### src/rtl/sram_cmd_sequencer_pkg.sv
// Shared types and defaults for the JTAG-to-SRAM command sequencer.
package sram_cmd_pkg;

    localparam int ADDR_W_DEF = 16;
    localparam int DATA_W_DEF = 8;

    typedef enum logic [1:0] {
        IDLE    = 2'd0,
        RD_WAIT = 2'd1,
        ACK     = 2'd2
    } seq_state_t;

    typedef logic [2:0] lat_cnt_t;

endpackage

### src/rtl/sram_cmd_sequencer_req_sync.sv
// Multi-flop synchroniser bringing a tck-domain request level into clk.
module req_sync #(
    parameter int STAGES = 2
) (
    input  logic clk,
    input  logic aclr,
    input  logic d_i,
    output logic q_o
);

    logic [STAGES-1:0] sync_q;

    // Shift the asynchronous level through the flop chain
    always_ff @(posedge clk) begin
        if (aclr) begin
            sync_q <= '0;
        end else begin
            sync_q <= {sync_q[STAGES-2:0], d_i};
        end
    end

    assign q_o = sync_q[STAGES-1];

endmodule

### src/rtl/sram_cmd_sequencer.sv
// Turns level-based JTAG write/read requests into single-cycle SRAM strobes
// and returns read data over a 4-phase req/ack handshake.
module sram_cmd_sequencer
    import sram_cmd_pkg::*;
#(
    parameter int ADDR_W      = ADDR_W_DEF,
    parameter int DATA_W      = DATA_W_DEF,
    parameter int RD_LAT      = 1,
    parameter int SYNC_STAGES = 2
) (
    input  logic              clk,
    input  logic              aclr,
    input  logic              req_wr,
    input  logic              req_rd,
    input  logic [ADDR_W-1:0] req_addr,
    input  logic [DATA_W-1:0] req_wdata,
    output logic              ack,
    output logic [DATA_W-1:0] rsp_rdata,
    output logic [ADDR_W-1:0] sram_addr,
    output logic [DATA_W-1:0] sram_data_out,
    input  logic [DATA_W-1:0] sram_data_in,
    output logic              sram_write_enable,
    output logic              sram_read_enable,
    output logic              busy,
    output logic              err_both
);

    logic              wr_s;
    logic              rd_s;
    seq_state_t        state_q, state_d;
    lat_cnt_t          cnt_q, cnt_d;
    logic              ack_q, ack_d;
    logic [DATA_W-1:0] rdata_q, rdata_d;
    logic [ADDR_W-1:0] addr_q, addr_d;
    logic [DATA_W-1:0] wdata_q, wdata_d;
    logic              we_q, we_d;
    logic              re_q, re_d;
    logic              busy_q, busy_d;
    logic              err_q, err_d;

    req_sync #(.STAGES(SYNC_STAGES)) u_sync_wr (
        .clk  (clk),
        .aclr (aclr),
        .d_i  (req_wr),
        .q_o  (wr_s)
    );

    req_sync #(.STAGES(SYNC_STAGES)) u_sync_rd (
        .clk  (clk),
        .aclr (aclr),
        .d_i  (req_rd),
        .q_o  (rd_s)
    );

    // Next-state and registered-output decode
    always_comb begin
        state_d = state_q;
        cnt_d   = cnt_q;
        ack_d   = ack_q;
        rdata_d = rdata_q;
        addr_d  = addr_q;
        wdata_d = wdata_q;
        we_d    = 1'b0;
        re_d    = 1'b0;
        err_d   = err_q;
        case (state_q)
            IDLE: begin
                if (wr_s) begin
                    addr_d  = req_addr;
                    wdata_d = req_wdata;
                    we_d    = 1'b1;
                    ack_d   = 1'b1;
                    state_d = ACK;
                    err_d   = err_q | rd_s;
                end else if (rd_s) begin
                    addr_d  = req_addr;
                    re_d    = 1'b1;
                    cnt_d   = lat_cnt_t'(RD_LAT);
                    state_d = RD_WAIT;
                end else begin
                    state_d = IDLE;
                end
            end
            RD_WAIT: begin
                // A count of 1 means sram_data_in is valid this cycle
                if (cnt_q <= lat_cnt_t'(1)) begin
                    rdata_d = sram_data_in;
                    ack_d   = 1'b1;
                    state_d = ACK;
                end else begin
                    cnt_d = cnt_q - lat_cnt_t'(1);
                end
            end
            ACK: begin
                if (!wr_s && !rd_s) begin
                    ack_d   = 1'b0;
                    state_d = IDLE;
                end else begin
                    ack_d = 1'b1;
                end
            end
            default: begin
                ack_d   = 1'b0;
                state_d = IDLE;
            end
        endcase
        busy_d = (state_d != IDLE);
    end

    // State, counter and output registers
    always_ff @(posedge clk) begin
        if (aclr) begin
            state_q <= IDLE;
            cnt_q   <= '0;
            ack_q   <= 1'b0;
            rdata_q <= '0;
            addr_q  <= '0;
            wdata_q <= '0;
            we_q    <= 1'b0;
            re_q    <= 1'b0;
            busy_q  <= 1'b0;
            err_q   <= 1'b0;
        end else begin
            state_q <= state_d;
            cnt_q   <= cnt_d;
            ack_q   <= ack_d;
            rdata_q <= rdata_d;
            addr_q  <= addr_d;
            wdata_q <= wdata_d;
            we_q    <= we_d;
            re_q    <= re_d;
            busy_q  <= busy_d;
            err_q   <= err_d;
        end
    end

    assign ack               = ack_q;
    assign rsp_rdata         = rdata_q;
    assign sram_addr         = addr_q;
    assign sram_data_out     = wdata_q;
    assign sram_write_enable = we_q;
    assign sram_read_enable  = re_q;
    assign busy              = busy_q;
    assign err_both          = err_q;

endmodule

### config.mk
export PLATFORM = asap7
export DESIGN_NAME = sram_cmd_sequencer
export DESIGN_NICKNAME = d
export VERILOG_FILES = /design/src/rtl/sram_cmd_sequencer_pkg.sv /design/src/rtl/sram_cmd_sequencer_req_sync.sv /design/src/rtl/sram_cmd_sequencer.sv
export SDC_FILE = /design/constraint.sdc
export NUM_CORES = 1
export LEC_CHECK = 0
export BUFFER_PORTS_ARGS = -buffer_cell BUFx2_ASAP7_75t_R
export CAP_MARGIN = 20
export CORE_ASPECT_RATIO = 0.8
export CORE_MARGIN = 1.5
export CORE_UTILIZATION = 51
export CORNER = TC
export CTS_CLUSTER_DIAMETER = 5
export DETAILED_ROUTE_END_ITERATION = 7
export PLACE_DENSITY = 0.77
export SLEW_MARGIN = 10
export SYNTH_ARGS = -nofsm -noshare
export SYNTH_HDL_FRONTEND = slang
export SYNTH_HIERARCHICAL = 1
export SYNTH_MINIMUM_KEEP_SIZE = 0
export SYNTH_SLANG_ARGS = --single-unit
### constraint.sdc
# times in ps, capacitances in fF
create_clock -name clk -period 300 [get_ports clk]
set_input_delay 0 -clock clk [delete_from_list [all_inputs] [get_ports clk]]
set_output_delay 0 -clock clk [all_outputs]
set_load 2 [all_outputs]
### asap7_excerpts/config.mk
# Some lines of asap7/config.mk
# The design's config.mk overrides what is set with ?=.
export DONT_USE_CELLS          = *x1p*_ASAP7* *xp*_ASAP7*
export DONT_USE_CELLS          += SDF* ICG*
export IO_PLACER_H             ?= M4
export IO_PLACER_V             ?= M5
export PLACE_DENSITY ?= 0.60
export MIN_ROUTING_LAYER       ?= M2
export MIN_CLK_ROUTING_LAYER   ?= M4
export MAX_ROUTING_LAYER       ?= M7
### asap7_excerpts/tech.lef
# Some lines of asap7/lef/asap7_tech_1x_201209.lef
LAYER M1
  TYPE ROUTING ;
  DIRECTION VERTICAL ;
  PITCH 0.036 ;
  WIDTH 0.018 ;
END M1
LAYER M2
  TYPE ROUTING ;
  DIRECTION HORIZONTAL ;
  WIDTH 0.018 ;
  PITCH 0.045 0.036 ;
END M2
LAYER M3
  TYPE ROUTING ;
  DIRECTION VERTICAL ;
  PITCH 0.036 ;
  WIDTH 0.018 ;
END M3
LAYER M4
  TYPE ROUTING ;
  DIRECTION HORIZONTAL ;
  PITCH 0.048 ;
  WIDTH 0.024 ;
END M4
LAYER M5
  TYPE ROUTING ;
  DIRECTION VERTICAL ;
  PITCH 0.048 ;
  WIDTH 0.024 ;
END M5
LAYER M6
  TYPE ROUTING ;
  DIRECTION HORIZONTAL ;
  PITCH 0.064 ;
  WIDTH 0.032 ;
END M6
LAYER M7
  TYPE ROUTING ;
  DIRECTION VERTICAL ;
  PITCH 0.064 ;
  WIDTH 0.032 ;
  TYPE ROUTING ;
  DIRECTION VERTICAL ;
END M7
# Some lines of asap7/lef/asap7sc7p5t_28_R_1x_220121a.lef
SITE asap7sc7p5t
  CLASS CORE ;
  SIZE 0.054 BY 0.270 ;
END asap7sc7p5t
### asap7_excerpts/setRC.tcl
# Some lines of asap7/setRC.tcl
# Resistance in kohm and capacitance in fF, per um of wire. Final timing uses extracted values instead.
set_layer_rc -layer M2 -resistance 4.62311E-02 -capacitance 1.84542E-01
set_layer_rc -layer M3 -resistance 3.63251E-02 -capacitance 1.53955E-01
set_layer_rc -layer M4 -resistance 2.03083E-02 -capacitance 1.89434E-01
set_layer_rc -layer M5 -resistance 1.93005E-02 -capacitance 1.71593E-01
set_layer_rc -layer M6 -resistance 1.18619E-02 -capacitance 1.76146E-01
set_layer_rc -layer M7 -resistance 1.25311E-02 -capacitance 1.47030E-01
set_wire_rc -signal -resistance 3.23151E-02 -capacitance 1.73323E-01
set_wire_rc -clock -resistance 5.13971E-02 -capacitance 1.44549E-01
### asap7_excerpts/cells.lib
/* An excerpt, not the whole library; the values are those that the flow read. Cells: for some kinds
   of gate, the type with the most total area after synthesis of run 1. Some cells of the worst
   setup path after layout of run 1 are included. Delay tables are given for some arcs of that path,
   cut to the rows and columns near its slews and loads. Of an arc's conditions, only those that set
   its delay on the path are kept. The other tables are samples, cut to their first index points.
   Units and nominal conditions, the same in each file, are given once. Everything else is left out.
   */
/* asap7/lib/NLDM/asap7sc7p5t_AO_RVT_TT_nldm_211120.lib.gz */
library (asap7sc7p5t_AO_RVT_TT_nldm_211120) {
  delay_model : table_lookup;
  capacitive_load_unit (1,ff);
  leakage_power_unit : "1pW";
  time_unit : "1ps";
  voltage_unit : "1V";
  input_threshold_pct_fall : 50;
  input_threshold_pct_rise : 50;
  nom_temperature : 25;
  nom_voltage : 0.7;
  output_threshold_pct_fall : 50;
  output_threshold_pct_rise : 50;
  slew_lower_threshold_pct_fall : 10;
  slew_lower_threshold_pct_rise : 10;
  slew_upper_threshold_pct_fall : 90;
  slew_upper_threshold_pct_rise : 90;
  operating_conditions (PVT_0P7V_25C) {
    process : 1;
    temperature : 25;
    voltage : 0.7;
  }
  cell (AO21x1_ASAP7_75t_R) {
    area : 0.08748;
    leakage_power () {
      value : 121.333;
    }
    pin (Y) {
      direction : output;
      function : "(A1 * A2) + (B)";
    }
    pin (A1) {
      direction : input;
      capacitance : 0.556025;
      rise_capacitance : 0.556025;
      fall_capacitance : 0.547479;
    }
    pin (A2) {
      direction : input;
      capacitance : 0.57002;
      rise_capacitance : 0.57002;
      fall_capacitance : 0.56961;
    }
    pin (B) {
      direction : input;
      capacitance : 0.570737;
      rise_capacitance : 0.56451;
      fall_capacitance : 0.570737;
    }
  }
}
/* asap7/lib/NLDM/asap7sc7p5t_INVBUF_RVT_TT_nldm_220122.lib.gz */
library (asap7sc7p5t_INVBUF_RVT_TT_nldm_211120) {
  lu_table_template (delay_template_7x7_x1) {
    variable_1 : input_net_transition;
    variable_2 : total_output_net_capacitance;
  }
  cell (BUFx3_ASAP7_75t_R) {
    area : 0.08748;
    pin (Y) {
      direction : output;
      function : "A";
      timing () {
        related_pin : "A";
        timing_sense : positive_unate;
        timing_type : combinational;
        cell_fall (delay_template_7x7_x1) {
          index_1 ("10, 20");
          index_2 ("5.76, 11.52, 23.04");
          values ( \
            "24.3236, 30.9962, 43.6936", \
            "27.9728, 34.4761, 47.1618" \
          );
        }
      }
    }
    pin (A) {
      direction : input;
      capacitance : 0.62959;
      rise_capacitance : 0.62959;
      fall_capacitance : 0.629566;
    }
  }
  cell (INVx1_ASAP7_75t_R) {
    area : 0.04374;
    leakage_power () {
      value : 51.1588;
    }
    pin (Y) {
      direction : output;
      function : "!A";
    }
    pin (A) {
      direction : input;
      capacitance : 0.619928;
      rise_capacitance : 0.619928;
      fall_capacitance : 0.619647;
    }
  }
  cell (INVx3_ASAP7_75t_R) {
    area : 0.0729;
    pin (Y) {
      direction : output;
      function : "!A";
      timing () {
        related_pin : "A";
        timing_sense : negative_unate;
        timing_type : combinational;
        cell_fall (delay_template_7x7_x1) {
          index_1 ("10, 20, 40");
          index_2 ("1.44, 2.88");
          values ( \
            "6.43062, 8.34563", \
            "8.38607, 10.9878", \
            "10.9016, 14.5221" \
          );
        }
      }
    }
    pin (A) {
      direction : input;
      capacitance : 1.76686;
      rise_capacitance : 1.76574;
      fall_capacitance : 1.76686;
    }
  }
}
/* asap7/lib/NLDM/asap7sc7p5t_OA_RVT_TT_nldm_211120.lib.gz */
library (asap7sc7p5t_OA_RVT_TT_nldm_211120) {
  lu_table_template (delay_template_7x7_x1) {
    variable_1 : input_net_transition;
    variable_2 : total_output_net_capacitance;
  }
  cell (OA211x2_ASAP7_75t_R) {
    area : 0.11664;
    leakage_power () {
      value : 158.446;
    }
    pin (Y) {
      direction : output;
      function : "(A1 * B * C) + (A2 * B * C)";
      timing () {
        related_pin : "B";
        timing_sense : positive_unate;
        timing_type : combinational;
        when : "(A1 * A2 * C)";
        cell_fall (delay_template_7x7_x1) {
          index_1 ("20, 40");
          index_2 ("1.44, 2.88");
          values ( \
            "40.1358, 44.159", \
            "47.7278, 51.6978" \
          );
        }
      }
    }
    pin (A1) {
      direction : input;
      capacitance : 0.488092;
      rise_capacitance : 0.483123;
      fall_capacitance : 0.488092;
    }
    pin (A2) {
      direction : input;
      capacitance : 0.516908;
      rise_capacitance : 0.516651;
      fall_capacitance : 0.516908;
    }
    pin (B) {
      direction : input;
      capacitance : 0.393812;
      rise_capacitance : 0.393812;
      fall_capacitance : 0.387549;
    }
    pin (C) {
      direction : input;
      capacitance : 0.404454;
      rise_capacitance : 0.404454;
      fall_capacitance : 0.395856;
    }
  }
}
/* asap7/lib/NLDM/asap7sc7p5t_SEQ_RVT_TT_nldm_220123.lib */
library (asap7sc7p5t_SEQ_RVT_TT_nldm_220123) {
  lu_table_template (delay_template_7x7) {
    variable_1 : input_net_transition;
    variable_2 : total_output_net_capacitance;
  }
  power_lut_template (passive_power_template_7x1) {
    variable_1 : input_transition_time;
  }
  cell (DFFHQNx1_ASAP7_75t_R) {
    area : 0.2916;
    leakage_power () {
      value : 229.737;
    }
    pin (QN) {
      direction : output;
      function : "IQN";
      timing () {
        related_pin : "CLK";
        timing_sense : non_unate;
        timing_type : rising_edge;
        cell_rise (delay_template_7x7) {
          index_1 ("20, 40, 80");
          index_2 ("1.44, 2.88");
          values ( \
            "56.7494, 64.6866", \
            "62.1524, 70.0953", \
            "69.5804, 77.5282" \
          );
        }
      }
    }
    pin (CLK) {
      direction : input;
      capacitance : 0.474736;
      rise_capacitance : 0.474467;
      fall_capacitance : 0.474736;
      internal_power () {
        when : "(!D * !QN)";
        fall_power (passive_power_template_7x1) {
          index_1 ("5, 10");
          values ( \
            "0.573837, 0.570405" \
          );
        }
      }
    }
    pin (D) {
      direction : input;
      capacitance : 0.558822;
      rise_capacitance : 0.558822;
      fall_capacitance : 0.555706;
    }
    ff (IQN,IQNN) {
      clocked_on : "CLK";
      next_state : "!D";
    }
  }
}
/* asap7/lib/NLDM/asap7sc7p5t_SIMPLE_RVT_TT_nldm_211120.lib.gz */
library (asap7sc7p5t_SIMPLE_RVT_TT_nldm_211120) {
  lu_table_template (delay_template_7x7_x1) {
    variable_1 : input_net_transition;
    variable_2 : total_output_net_capacitance;
  }
  cell (NAND2x1_ASAP7_75t_R) {
    area : 0.08748;
    leakage_power () {
      value : 91.2355;
    }
    pin (Y) {
      direction : output;
      function : "(!A) + (!B)";
    }
    pin (A) {
      direction : input;
      capacitance : 0.990183;
      rise_capacitance : 0.990183;
      fall_capacitance : 0.953971;
    }
    pin (B) {
      direction : input;
      capacitance : 0.990331;
      rise_capacitance : 0.988843;
      fall_capacitance : 0.990331;
    }
  }
  cell (NOR2x1_ASAP7_75t_R) {
    area : 0.08748;
    pin (Y) {
      direction : output;
      function : "(!A * !B)";
      timing () {
        related_pin : "B";
        timing_sense : negative_unate;
        timing_type : combinational;
        cell_rise (delay_template_7x7_x1) {
          index_1 ("10, 20, 40");
          index_2 ("0.72, 1.44, 2.88");
          values ( \
            "9.71345, 12.7294, 18.3724", \
            "12.2779, 15.8252, 21.623", \
            "15.6756, 20.4139, 27.8606" \
          );
        }
      }
    }
    pin (A) {
      direction : input;
      capacitance : 1.00136;
      rise_capacitance : 0.963743;
      fall_capacitance : 1.00136;
    }
    pin (B) {
      direction : input;
      capacitance : 1.01718;
      rise_capacitance : 1.01718;
      fall_capacitance : 1.01471;
    }
  }
  cell (OR4x1_ASAP7_75t_R) {
    area : 0.10206;
    pin (Y) {
      direction : output;
      function : "(A) + (B) + (C) + (D)";
      timing () {
        related_pin : "B";
        timing_sense : positive_unate;
        timing_type : combinational;
        cell_fall (delay_template_7x7_x1) {
          index_1 ("10, 20");
          index_2 ("0.72, 1.44");
          values ( \
            "35.3552, 39.434", \
            "37.5363, 41.6042" \
          );
        }
      }
    }
    pin (A) {
      direction : input;
      capacitance : 0.596175;
      rise_capacitance : 0.596175;
      fall_capacitance : 0.592498;
    }
    pin (B) {
      direction : input;
      capacitance : 0.551855;
      rise_capacitance : 0.541074;
      fall_capacitance : 0.551855;
    }
    pin (C) {
      direction : input;
      capacitance : 0.547777;
      rise_capacitance : 0.537029;
      fall_capacitance : 0.547777;
    }
    pin (D) {
      direction : input;
      capacitance : 0.567232;
      rise_capacitance : 0.554792;
      fall_capacitance : 0.567232;
    }
  }
}
# ---- Cells and area after synthesis of run 1, for the excerpt's cell types
# cell n area_um2
set synth_cells_by_type {}
lappend synth_cells_by_type {DFFHQNx1 46 13.414}
lappend synth_cells_by_type {OA211x2 34 3.966}
lappend synth_cells_by_type {NAND2x1 27 2.362}
lappend synth_cells_by_type {INVx1 46 2.012}
lappend synth_cells_by_type {AO21x1 10 0.875}
lappend synth_cells_by_type {NOR2x1 3 0.262}
lappend synth_cells_by_type {OR4x1 1 0.102}
lappend synth_cells_by_type {BUFx3 1 0.087}
lappend synth_cells_by_type {INVx3 1 0.073}
lappend synth_cells_by_type {{types not in the excerpt (15)} 34 3.689}
lappend synth_cells_by_type {{all cells} 203 26.842}

# ---- Worst setup path after layout of run 1, arc by arc
# Loads are pin plus wire capacitance. Wire resistance can move a delay away from a plain table lookup.
dict set report layout_launch {
  path_kind {register to register}
  launch_clock_arrival_ps 54.5
}
# cell arc edges wire_delay_in_ps input_slew_ps output_load_fF cell_delay_ps
set layout_arcs {}
lappend layout_arcs {DFFHQNx1 {CLK -> QN} {rise -> rise} 0.0 39.0 1.80 63.8}
lappend layout_arcs {BUFx3 {A -> Y} {rise -> rise} 0.0 28.1 6.19 29.5}
lappend layout_arcs {INVx3 {A -> Y} {rise -> fall} 0.4 23.0 2.24 10.2}
lappend layout_arcs {OR4x1 {B -> Y} {fall -> fall} 0.1 11.0 0.69 35.4}
lappend layout_arcs {BUFx3 {A -> Y} {fall -> fall} 0.0 13.6 13.88 33.7}
lappend layout_arcs {OA211x2 {B -> Y} {fall -> fall} 0.3 38.3 1.13 46.2}
lappend layout_arcs {NOR2x1 {B -> Y} {fall -> rise} 0.1 14.4 0.64 10.5}
dict set report layout_path_end {
  arrival_ps 285.0
  required_time_ps 346.6
  path_slack_ps 61.6
}

==> results of run 1 <==
[registers in the layout, indices dropped and copies added, names as in the netlist]
| signal | flops |
|---|---|
| ack | 1 |
| u_sync_rd/sync_q | 2 |
| err_both | 1 |
| busy | 1 |
| sram_data_out | 8 |
| sram_addr | 16 |
| state_q | 2 |
| sram_read_enable | 1 |
| cnt_q | 3 |
| rsp_rdata | 8 |
| u_sync_wr/sync_q | 2 |
| sram_write_enable | 1 |
[kinds of logic after synthesis]
| group | Yosys count |
|---|---|
| buffers and inverters | 61 |
| DFF | 46 |
| and+or+nand+nor | 43 |
| AOI/OAI and AO/OA | 53 |
[power groups by stage]
stage | logic [mW] | registers, mW | clock network (mW)
floorplan | 0.0412 | 0.207 | 0
global placement | 0.0612 | 0.207 | 0
detailed placement | 0.0615 | 0.208 | 0
CTS | 0.0775 | 0.199 | 0.0854
global route | 0.0867 | 0.200 | 0.0906
finish | 0.0824 | 0.199 | 0.0842
[layer usage]
metal | up-vias | part of all wire | GRT usage
M4 | 38 | 0.089 | 0.0235
M3 | 145 | 0.47 | 0.145
M1 | 981 | - | -
M2 | 1176 | 0.39 | 0.151
M5 | 0 | 0.052 | 0.0267
M7 | - | 0 | 0
M6 | 0 | 0 | 0
[repair_timing]
item,CTS,global route
endpoints found under the hold margin,41,19
setup buffers,0,0
hold buffers,73,19
[final cells by class]
cell class                      instances  area (sq um)  area share
Clock buffer                            6         0.481      0.0120
Clock inverter                          2         0.146     0.00362
Inverter                               49          2.20      0.0547
Multi-Input combinational cell         96          9.96       0.248
Sequential cell                        46          13.4       0.333
Tap cell                               46          1.34      0.0333
Timing Repair Buffer                  171          12.7       0.315
[how the worst max path moves through the flow]
| stage | startpoint | slack [ps] | cells after the start | endpoint |
|---|---|---|---|---|
| after floorplan | state_q[1] | 72 | 6 | rsp_rdata[0] |
| after global placement | state_q[1] | 63 | 6 | state_q[1] |
| after detailed placement | state_q[1] | 61 | 6 | state_q[1] |
| after CTS | state_q[1] | 61 | 6 | state_q[1] |
| after global routing | state_q[1] | 54 | 6 | state_q[1] |
| final | state_q[1] | 62 | 6 | state_q[1] |
[worst max-delay path: cells and delay by family, from the launching register on]
kind	cells	cell delay (ps)
buffers and inverters	3	73
DFF	1	64
AOI/OAI and AO/OA	1	46
and+or+nand+nor	2	46
[cells in the mapped netlist, types with 2 or more instances]
| cell type | number | area share |
|---|---|---|
| AND2x4 | 3 | 0.016 |
| NAND2x1 | 27 | 0.088 |
| AND3x1 | 5 | 0.016 |
| DFFHQNx1 | 46 | 0.50 |
| AO21x1 | 10 | 0.033 |
| AOI21x1 | 3 | 0.013 |
| BUFx2 | 7 | 0.019 |
| AOI211x1 | 2 | 0.013 |
| INVx2 | 2 | 0.0043 |
| NOR2x1 | 3 | 0.0098 |
| OA211x2 | 34 | 0.15 |
| OAI21x1 | 2 | 0.0087 |
| OR3x1 | 2 | 0.0065 |
| BUFx6f | 2 | 0.011 |
| INVx1 | 46 | 0.075 |
[through the flow]
step	std cells	area [sq um]	util
after global placement	316	32.9	0.658
final	416	40.2	0.805
after CTS	397	38.8	0.777
after floorplan	203	26.8	-
after global routing	416	40.2	0.805
after detailed placement	316	32.9	0.658
==> results.py, run 1 <==
metrics = {
    "placed_design": {
        "place_ws_ps": 61.0,
        "dp_hpwl_microns": 392,
        "globalplace.congestion": 0.494,
        "io_buffers": 72,
    },
    "yosys": {
        "synth_comb_area_leader": "compound AO/OA/AOI/OAI gates",
        "synthCells": 203,
        "syn_avg_cell_area_sq_um": 0.132,
        "async_reset_ff_frac": 0,
        "synthDistinctLibCells": 24,
        "syn_nets": 239,
        "syn-cell-area_sq_um": 26.8,
        "synth_compound_area_frac": 0.223,
        "yosys.area_share.simple": 0.148,
        "synth_fa_ha_area_frac": 0,
        "ys_seq_area_frac": 0.500,
        "ys_seq_elements": 46,
        "yosys_warnings": 34,
        "synthXorXnorAreaFrac": 0,
        "synthFlopType": "DFFHQNx1",
    },
    "pwr": {
        "ir_worst_vdd_mv": 4.12,
        "pwr-share-seq": 0.545,
        "p_sw_uw": 99.4,
        "p_total_uw": 366,
        "internal_power_uw": 267,
        "combinationalPowerShare": 0.225,
        "powerDensity_nw_per_um2": 9100,
        "sw_frac_of_total": 0.271,
        "pwr-share-clk": 0.230,
        "p_leak_nw": 36.8,
    },
    "worst_setup_path": {
        "cp-end-kind": "register",
        "r2r_start": "state_q[1]",
        "path_cells": "BUFx3, INVx3, OR4x1, BUFx3, OA211x2, NOR2x1",
        "slowest_delay_ps": 64,
        "crit_arrival_ps": 285,
        "critPathKind": "register to register",
        "start_kind": "register",
        "worst_path_max_delay_cell": "DFFHQNx1",
        "path_max_fanout": 17,
        "timing.critical_path.mode_cell": "BUFx3",
        "crit_required_ps": 347,
        "r2r_setup_slack_ps": 62,
        "r2r_cells": 6,
        "rr_endpoint": "state_q[1]",
    },
    "timing": {
        "relSlewSlack": 0.709,
        "rsz0062_at_grt": "no",
        "period_share": 0.795,
        "final.setup.worst_slack_ps": 61.6,
        "hold_violations": 0,
        "whs_ps": 2.56,
        "worst_slew_pin_slew_ps": 93.1,
        "fin_skew_ps": 7.50,
        "fmax_mhz": 4190,
        "drv_slew": 0,
        "fin_crit_ps": 238,
        "tns_ps": 0,
        "setup_viol": 0,
    },
    "routing": {
        "viasPerCell": 5.63,
        "drt-pass1-iter-count": 3,
        "drc": 0,
        "wirelength_microns": 637,
        "drtIter0Drc": 52,
        "vias": 2340,
        "m2_length_microns": 247,
        "m3_length_microns": 299,
        "wl_m4_microns": 57,
        "routedWlPerCell_microns": 1.53,
        "ant_nets": 0,
    },
    "hold_path": {
        "hold_start": "req_addr[0]",
        "worstHoldPathCells": 4,
        "holdPathEnd": "sram_addr[0]",
        "min_path_type": "input pin to register",
    },
    "finish": {
        "fillers": 234,
        "syn2layout_area_growth_pct": 49.9,
        "antennaDiodeCount": 0,
        "nets": 405,
        "final_common_cell": "BUFx2",
        "most-common-layout-cells": "BUFx2, INVx1, DFFHQNx1",
        "drive_above_1_share": 0.597,
    },
    "floorplan": {
        "core_area_sq_um": 50.0,
        "die_area_sq_um": 105,
        "row_count": 23,
        "fp.dieW_microns": 11.1,
        "initial_utilization": 0.537,
        "io_pins": 73,
        "die_y_microns": 9.49,
    },
    "clock_network": {
        "clk_latency_ps": 57,
        "numCtsBuffers": 5,
        "htreeDepth": 2,
        "path_clk_slew_ps": 44,
        "postCtsResizedCells": 0,
        "cts_root_buf": "BUFx2",
        "cts_tree": "built",
        "cts_buffer_depth": 2,
        "clkSinkCount": 46,
    },
    "grt": {
        "grt_pass1_vias": 2184,
        "grt_usage": 0.0714,
        "grt_pass1_wl_microns": 975,
        "grt_max_degree": 23,
        "grt_remaining_overflow": 0,
    },
    "job": {
        "cap_violations": 0,
    },
    "run_status": {
        "status": "finished clean",
    },
}
(Power assumes the default switching activity.)
==> run 2, diff against run 1 <==
ABC_AREA = 1   (was unset)
CORE_UTILIZATION = 52   (was 51)
clock period = 250 ps   (was 300 ps; I/O delays follow)
==> run 2 against run 1 <==
  * Non-clock buffer count grew 4
  * Highest routed layer unchanged
  * Combinational power grew 30%
  * Largest power group unchanged
  * Hold slack gained 2.9 ps
==> results.py, run 2 <==
metrics = {
    "routing": {
        "routedWlPerCell_microns": 1.42,
        "vias": 2426,
        "viasPerCell": 5.48,
        "drtIter0Drc": 30,
        "ant_nets": 0,
        "wirelength_microns": 629,
        "drc": 0,
        "drt-pass1-iter-count": 3,
    },
    "clock_network": {
        "numCtsBuffers": 5,
        "clk_latency_ps": 54,
        "path_clk_slew_ps": 40,
        "cts_root_buf": "BUFx2",
        "cts_buffer_depth": 2,
        "cts_tree": "built",
        "htreeDepth": 2,
        "clkSinkCount": 46,
    },
    "hold_path": {
        "hold_start": "req_wr",
        "holdPathEnd": "u_sync_wr/sync_q[0]",
        "worstHoldPathCells": 6,
        "min_path_type": "input pin to register",
    },
    "worst_setup_path": {
        "r2r_setup_slack_ps": 9,
        "cp-end-kind": "register",
        "critPathKind": "register to register",
        "rr_endpoint": "sram_addr[8]",
        "crit_required_ps": 289,
        "crit_arrival_ps": 280,
        "r2r_start": "state_q[0]",
        "r2r_cells": 6,
        "start_kind": "register",
        "path_max_fanout": 32,
    },
    "yosys": {
        "synth_common_cells": "INVx1, DFFHQNx1, AOI21x1, OAI21x1, OA21x2",
        "yosysTopAreaCellShare": 0.444,
        "yosysMostFrequentCell": "INVx1",
        "yosys.area.top_type": "DFFHQNx1",
        "synthDistinctLibCells": 22,
        "async_reset_ff_frac": 0,
        "ys_seq_area_frac": 0.444,
        "syn_avg_cell_area_sq_um": 0.134,
        "ys_seq_elements": 46,
        "syn_nets": 261,
        "synthFlopType": "DFFHQNx1",
        "yosys_warnings": 34,
        "syn-cell-area_sq_um": 30.2,
        "synth.area.top_cells": "DFFHQNx1, AOI21x1, OAI21x1",
        "synthCells": 225,
    },
    "placed_design": {
        "dp_hpwl_microns": 421,
        "place_ws_ps": 21.8,
        "io_buffers": 72,
        "globalplace.congestion": 0.513,
    },
    "finish": {
        "most-common-layout-cells": "BUFx2, INVx1, DFFHQNx1",
        "nets": 430,
        "largest_reg_flops": 16,
        "drive_above_1_share": 0.539,
        "syn2layout_area_growth_pct": 45.3,
        "final_common_cell": "BUFx2",
        "antennaDiodeCount": 0,
    },
    "timing": {
        "hold_violations": 0,
        "fin_crit_ps": 241,
        "period_share": 0.963,
        "fin_skew_ps": 5.05,
        "relSlewSlack": 0.690,
        "worst_slew_pin_slew_ps": 99.3,
        "final.setup.worst_slack_ps": 9.26,
        "setup_viol": 0,
        "fmax_mhz": 4150,
        "drv_slew": 0,
        "tns_ps": 0,
        "rsz0062_at_grt": "no",
    },
    "floorplan": {
        "fp.dieW_microns": 11.5,
        "die_area_sq_um": 113,
        "die_y_microns": 9.82,
        "core_area_sq_um": 54.9,
        "initial_utilization": 0.550,
        "io_pins": 73,
        "row_count": 24,
    },
    "pwr": {
        "combinationalPowerShare": 0.231,
        "powerDensity_nw_per_um2": 10500,
        "internal_power_uw": 335,
        "p_leak_nw": 39.0,
        "p_sw_uw": 128,
        "ir_worst_vdd_mv": 3.37,
        "pwr-share-clk": 0.247,
        "sw_frac_of_total": 0.276,
        "pwr-share-seq": 0.522,
    },
    "grt": {
        "grt_usage": 0.0701,
        "grt_pass1_vias": 2394,
        "grt_remaining_overflow": 0,
        "grt_max_degree": 33,
        "grt_pass1_wl_microns": 1060,
    },
    "run_status": {
        "status": "finished clean",
    },
    "job": {
        "cap_violations": 0,
    },
}
==> run 2: changes by cell type in the layout (fill, tap and decap cells not counted), sizes merged, moves of 3 or more <==
cell | previous run | this run
AOI21 | 3 | 38
INV | 51 | 60
OAI21 | 2 | 27
OA21 | 1 | 10
NAND3 | 0 | 6
BUF | 177 | 183
AO21 | 10 | 2
AND3 | 5 | 0
OA211 | 34 | 0
AND2 | 4 | 1
NAND2 | 27 | 11
NOR2 | 3 | 10
==> run 2: layout make-up <==
cell class / count / area (sq um)
Clock buffer: 8 / 0.758
Fill cell: 265 / 11.0
Inverter: 60 / 2.84
Multi-Input combinational cell: 106 / 12.5
Sequential cell: 46 / 13.4
Tap cell: 48 / 1.40
Timing Repair Buffer: 175 / 13.0
==> run 2: per-stage QoR <==
stage	area (sq um)	std cells	util	power, mW	hold WS (ps)
CTS	43.8	442	0.796	0.464	1.39
floorplan	30.2	225	-	0.306	-5.45
detailed placement	36.1	339	0.657	0.331	20.1
finish	43.9	443	0.799	0.463	5.45
global route	43.9	443	0.799	0.477	1.22
global placement	36.1	339	0.657	0.330	19.8
==> run 2: routing by layer <==
metal  routed length (microns)  GRT usage
M2                         218      0.133
M3                         311      0.147
M4                          60     0.0320
M5                          39     0.0291
M6                           0          0
M7                           0          0
==> run 2: cells by family after synthesis <==
group / count (synthesis) / synth area share
compound gates: 78 / 0.295
buf+inv: 73 / 0.144
flops: 46 / 0.444
simple gates: 28 / 0.117
==> run 2: worst max path at each step <==
stage	startpoint	slack, ps	endpoint
after floorplan	state_q[1]	29	busy
after global placement	state_q[1]	25	busy
after detailed placement	state_q[1]	22	busy
after CTS	state_q[1]	6	sram_addr[0]
after global routing	state_q[0]	6	sram_data_out[4]
final	state_q[0]	9	sram_addr[8]
==> run 2: repair_timing <==
action | 4_1_cts | 5_1_grt
setup buffers | 0 | 1
setup endpoints to repair | 0 | 21
resized for setup | 0 | 3
endpoints found under the hold margin | 38 | 0
hold buffers | 95 | 0
==> run 2: worst max-delay path: stages (launching register included) <==
cell and delay, ps:
DFFHQNx1 74, NAND2x1 25, AO21x1 21, BUFx8 35, OAI21x1 18, BUFx2 25
AOI21x1 11
==> run 2: power by group through the flow <==
stage	combinational [mW]	clock, mW	sequential (mW)
6_report	0.107	0.114	0.242
5_1_grt	0.113	0.122	0.242
4_1_cts	0.106	0.117	0.242
3_5_place_dp	0.0792	0	0.252
3_3_place_gp	0.0783	0	0.251
2_1_floorplan	0.0554	0	0.250
==> run 3, diff against run 2 <==
CORE_UTILIZATION = 54   (was 52)
CTS_BUF_LIST = BUFx8_ASAP7_75t_R   (was unset)
PLACE_DENSITY = 0.8   (was 0.77)
==> run 3 against run 2 <==
  * Sequential power barely moved
  * Sequential share of layout area rose by 1.8 points
  * Largest cell class unchanged
  * Die area fell by 2.7%
  * Largest power group unchanged
  * Global-route usage fell by 0.22 points
  * Via count fell by 8.2%
==> results.py, run 3 (same netlist as run 2, synthesis figures left out) <==
metrics = {
    "worst_setup_path": {
        "r2r_cells": 5,
        "r2r_setup_slack_ps": 29,
        "timing.critical_path.mode_cell": "OAI21x1",
        "crit_required_ps": 294,
        "worst_path_max_delay_cell": "DFFHQNx1",
        "crit_arrival_ps": 265,
        "start_kind": "register",
        "rr_endpoint": "busy",
        "path_cells": "BUFx3, NAND3x2, OAI21x1, OAI21x1, NAND2x2",
        "slowest_delay_ps": 70,
        "r2r_start": "state_q[1]",
        "cp-end-kind": "register",
        "critPathKind": "register to register",
        "path_max_fanout": 18,
    },
    "floorplan": {
        "row_count": 24,
        "io_pins": 73,
        "die_area_sq_um": 110,
        "die_y_microns": 9.69,
        "core_area_sq_um": 53.9,
        "initial_utilization": 0.561,
        "fp.dieW_microns": 11.4,
    },
    "run_status": {
        "status": "finished clean",
    },
    "pwr": {
        "powerDensity_nw_per_um2": 11600,
        "p_leak_nw": 36.2,
        "ir_worst_vdd_mv": 3.70,
        "p_total_uw": 482,
    },
    "timing": {
        "setup_viol": 0,
        "relSlewSlack": 0.664,
        "worst_slew_pin_slew_ps": 108,
        "fmax_mhz": 4520,
        "fin_crit_ps": 221,
        "fin_skew_ps": 2.31,
        "rsz0062_at_grt": "no",
        "tns_ps": 0,
        "final.setup.worst_slack_ps": 28.8,
        "drv_slew": 0,
        "hold_violations": 0,
        "period_share": 0.885,
    },
    "placed_design": {
        "dp_hpwl_microns": 406,
        "io_buffers": 72,
        "dpl-instance-area_sq_um": 35.9,
        "dpl.cell_count": 337,
        "globalplace.congestion": 0.512,
        "place_ws_ps": 28.6,
    },
    "finish": {
        "fillers": 274,
        "final_area_sq_um": 41.4,
        "drive_above_1_share": 0.486,
        "most-common-layout-cells": "BUFx2, INVx1, DFFHQNx1",
        "largest_reg_flops": 16,
        "nets": 393,
        "antennaDiodeCount": 0,
        "final_common_cell": "BUFx2",
        "syn2layout_area_growth_pct": 37.1,
        "fin_cells": 406,
    },
    "hold_path": {
        "holdPathEnd": "u_sync_rd/sync_q[0]",
        "min_path_type": "input pin to register",
        "worstHoldPathCells": 5,
        "hold_start": "req_rd",
    },
    "clock_network": {
        "ctsHoldBuffers": 61,
        "post_cts.repair.setup_buffers": 0,
        "path_clk_slew_ps": 17,
        "htreeDepth": 2,
        "clkSinkCount": 46,
        "cts_tree": "built",
        "postCtsResizedCells": 0,
        "cts_root_buf": "BUFx8",
        "cts_buffer_depth": 2,
        "numCtsBuffers": 5,
        "clk_latency_ps": 48,
    },
    "grt": {
        "grt_pass1_vias": 2205,
        "grt_remaining_overflow": 0,
        "grt_max_degree": 33,
        "grt_pass1_wl_microns": 980,
        "grt_usage": 0.0679,
    },
    "routing": {
        "viasPerCell": 5.49,
        "drt-pass1-iter-count": 2,
        "drc": 0,
        "wirelength_microns": 568,
        "routedWlPerCell_microns": 1.40,
        "vias": 2228,
        "drtIter0Drc": 20,
        "ant_nets": 0,
    },
    "job": {
        "cap_violations": 0,
    },
}
run 3: cell count changes in the layout (fill, tap and decap cells not counted):
cell      change
BUFx2        -40
BUFx8         +4
BUFx3         -3
BUFx10        -1
BUFx4f        -1
BUFx6f        +1
DFFHQNx1      +1
DFFHQNx2      -1
INVx1         +1
INVx2         +1
INVx3         +1
run 3: worst max-delay path by stage:
stage          startpoint  endpoint  slack [ps]  cells after the start
2_1_floorplan  state_q[1]      busy          29                      8
3_3_place_gp   state_q[1]      busy          30                      5
3_5_place_dp   state_q[1]      busy          29                      5
4_1_cts        state_q[1]      busy          27                      5
5_1_grt        state_q[1]      busy          19                      5
6_report       state_q[1]      busy          29                      5
run 3: metrics by stage:
step,utilization,hold slack (ps)
after global routing,0.768,1.88
final,0.768,2.37
after global placement,0.666,19.8
after detailed placement,0.666,20.3
after floorplan,-,-5.45
after CTS,0.768,0.586
run 3: per-layer routing:
layer,vias up,wire [microns],global-route usage
M6,0,0,0
M3,103,272,0.133
M5,2,43,0.0345
M4,50,45,0.0257
M1,949,-,-
M2,1124,207,0.138
M7,-,0,0
run 3: power by group:
group | leakage [nW] | internal [mW] | switching, mW
registers | 10.3 | 0.235 | 0.00881
clock network | 1.37 | 0.0719 | 0.0711
logic | 24.6 | 0.0453 | 0.0493
total | 36.2 | 0.352 | 0.129
run 3: final cells by class:
cell class | count | area [sq um] | share of cell area
tap | 48 | 1.40 | 0.0338
timing repair buffer | 138 | 10.2 | 0.248
clock inverter | 3 | 0.190 | 0.00458
multi-input combinational | 106 | 12.5 | 0.301
clock buffer | 5 | 0.875 | 0.0211
sequential | 46 | 13.4 | 0.324
inverter | 60 | 2.83 | 0.0683
run 3: worst max-delay path, delay by kind of cell, from the launching register on:
| family | cells | cell delay [ps] |
|---|---|---|
| DFF | 1 | 70 |
| and+or+nand+nor | 2 | 61 |
| AOI/OAI and AO/OA | 2 | 51 |
| buffers and inverters | 1 | 35 |
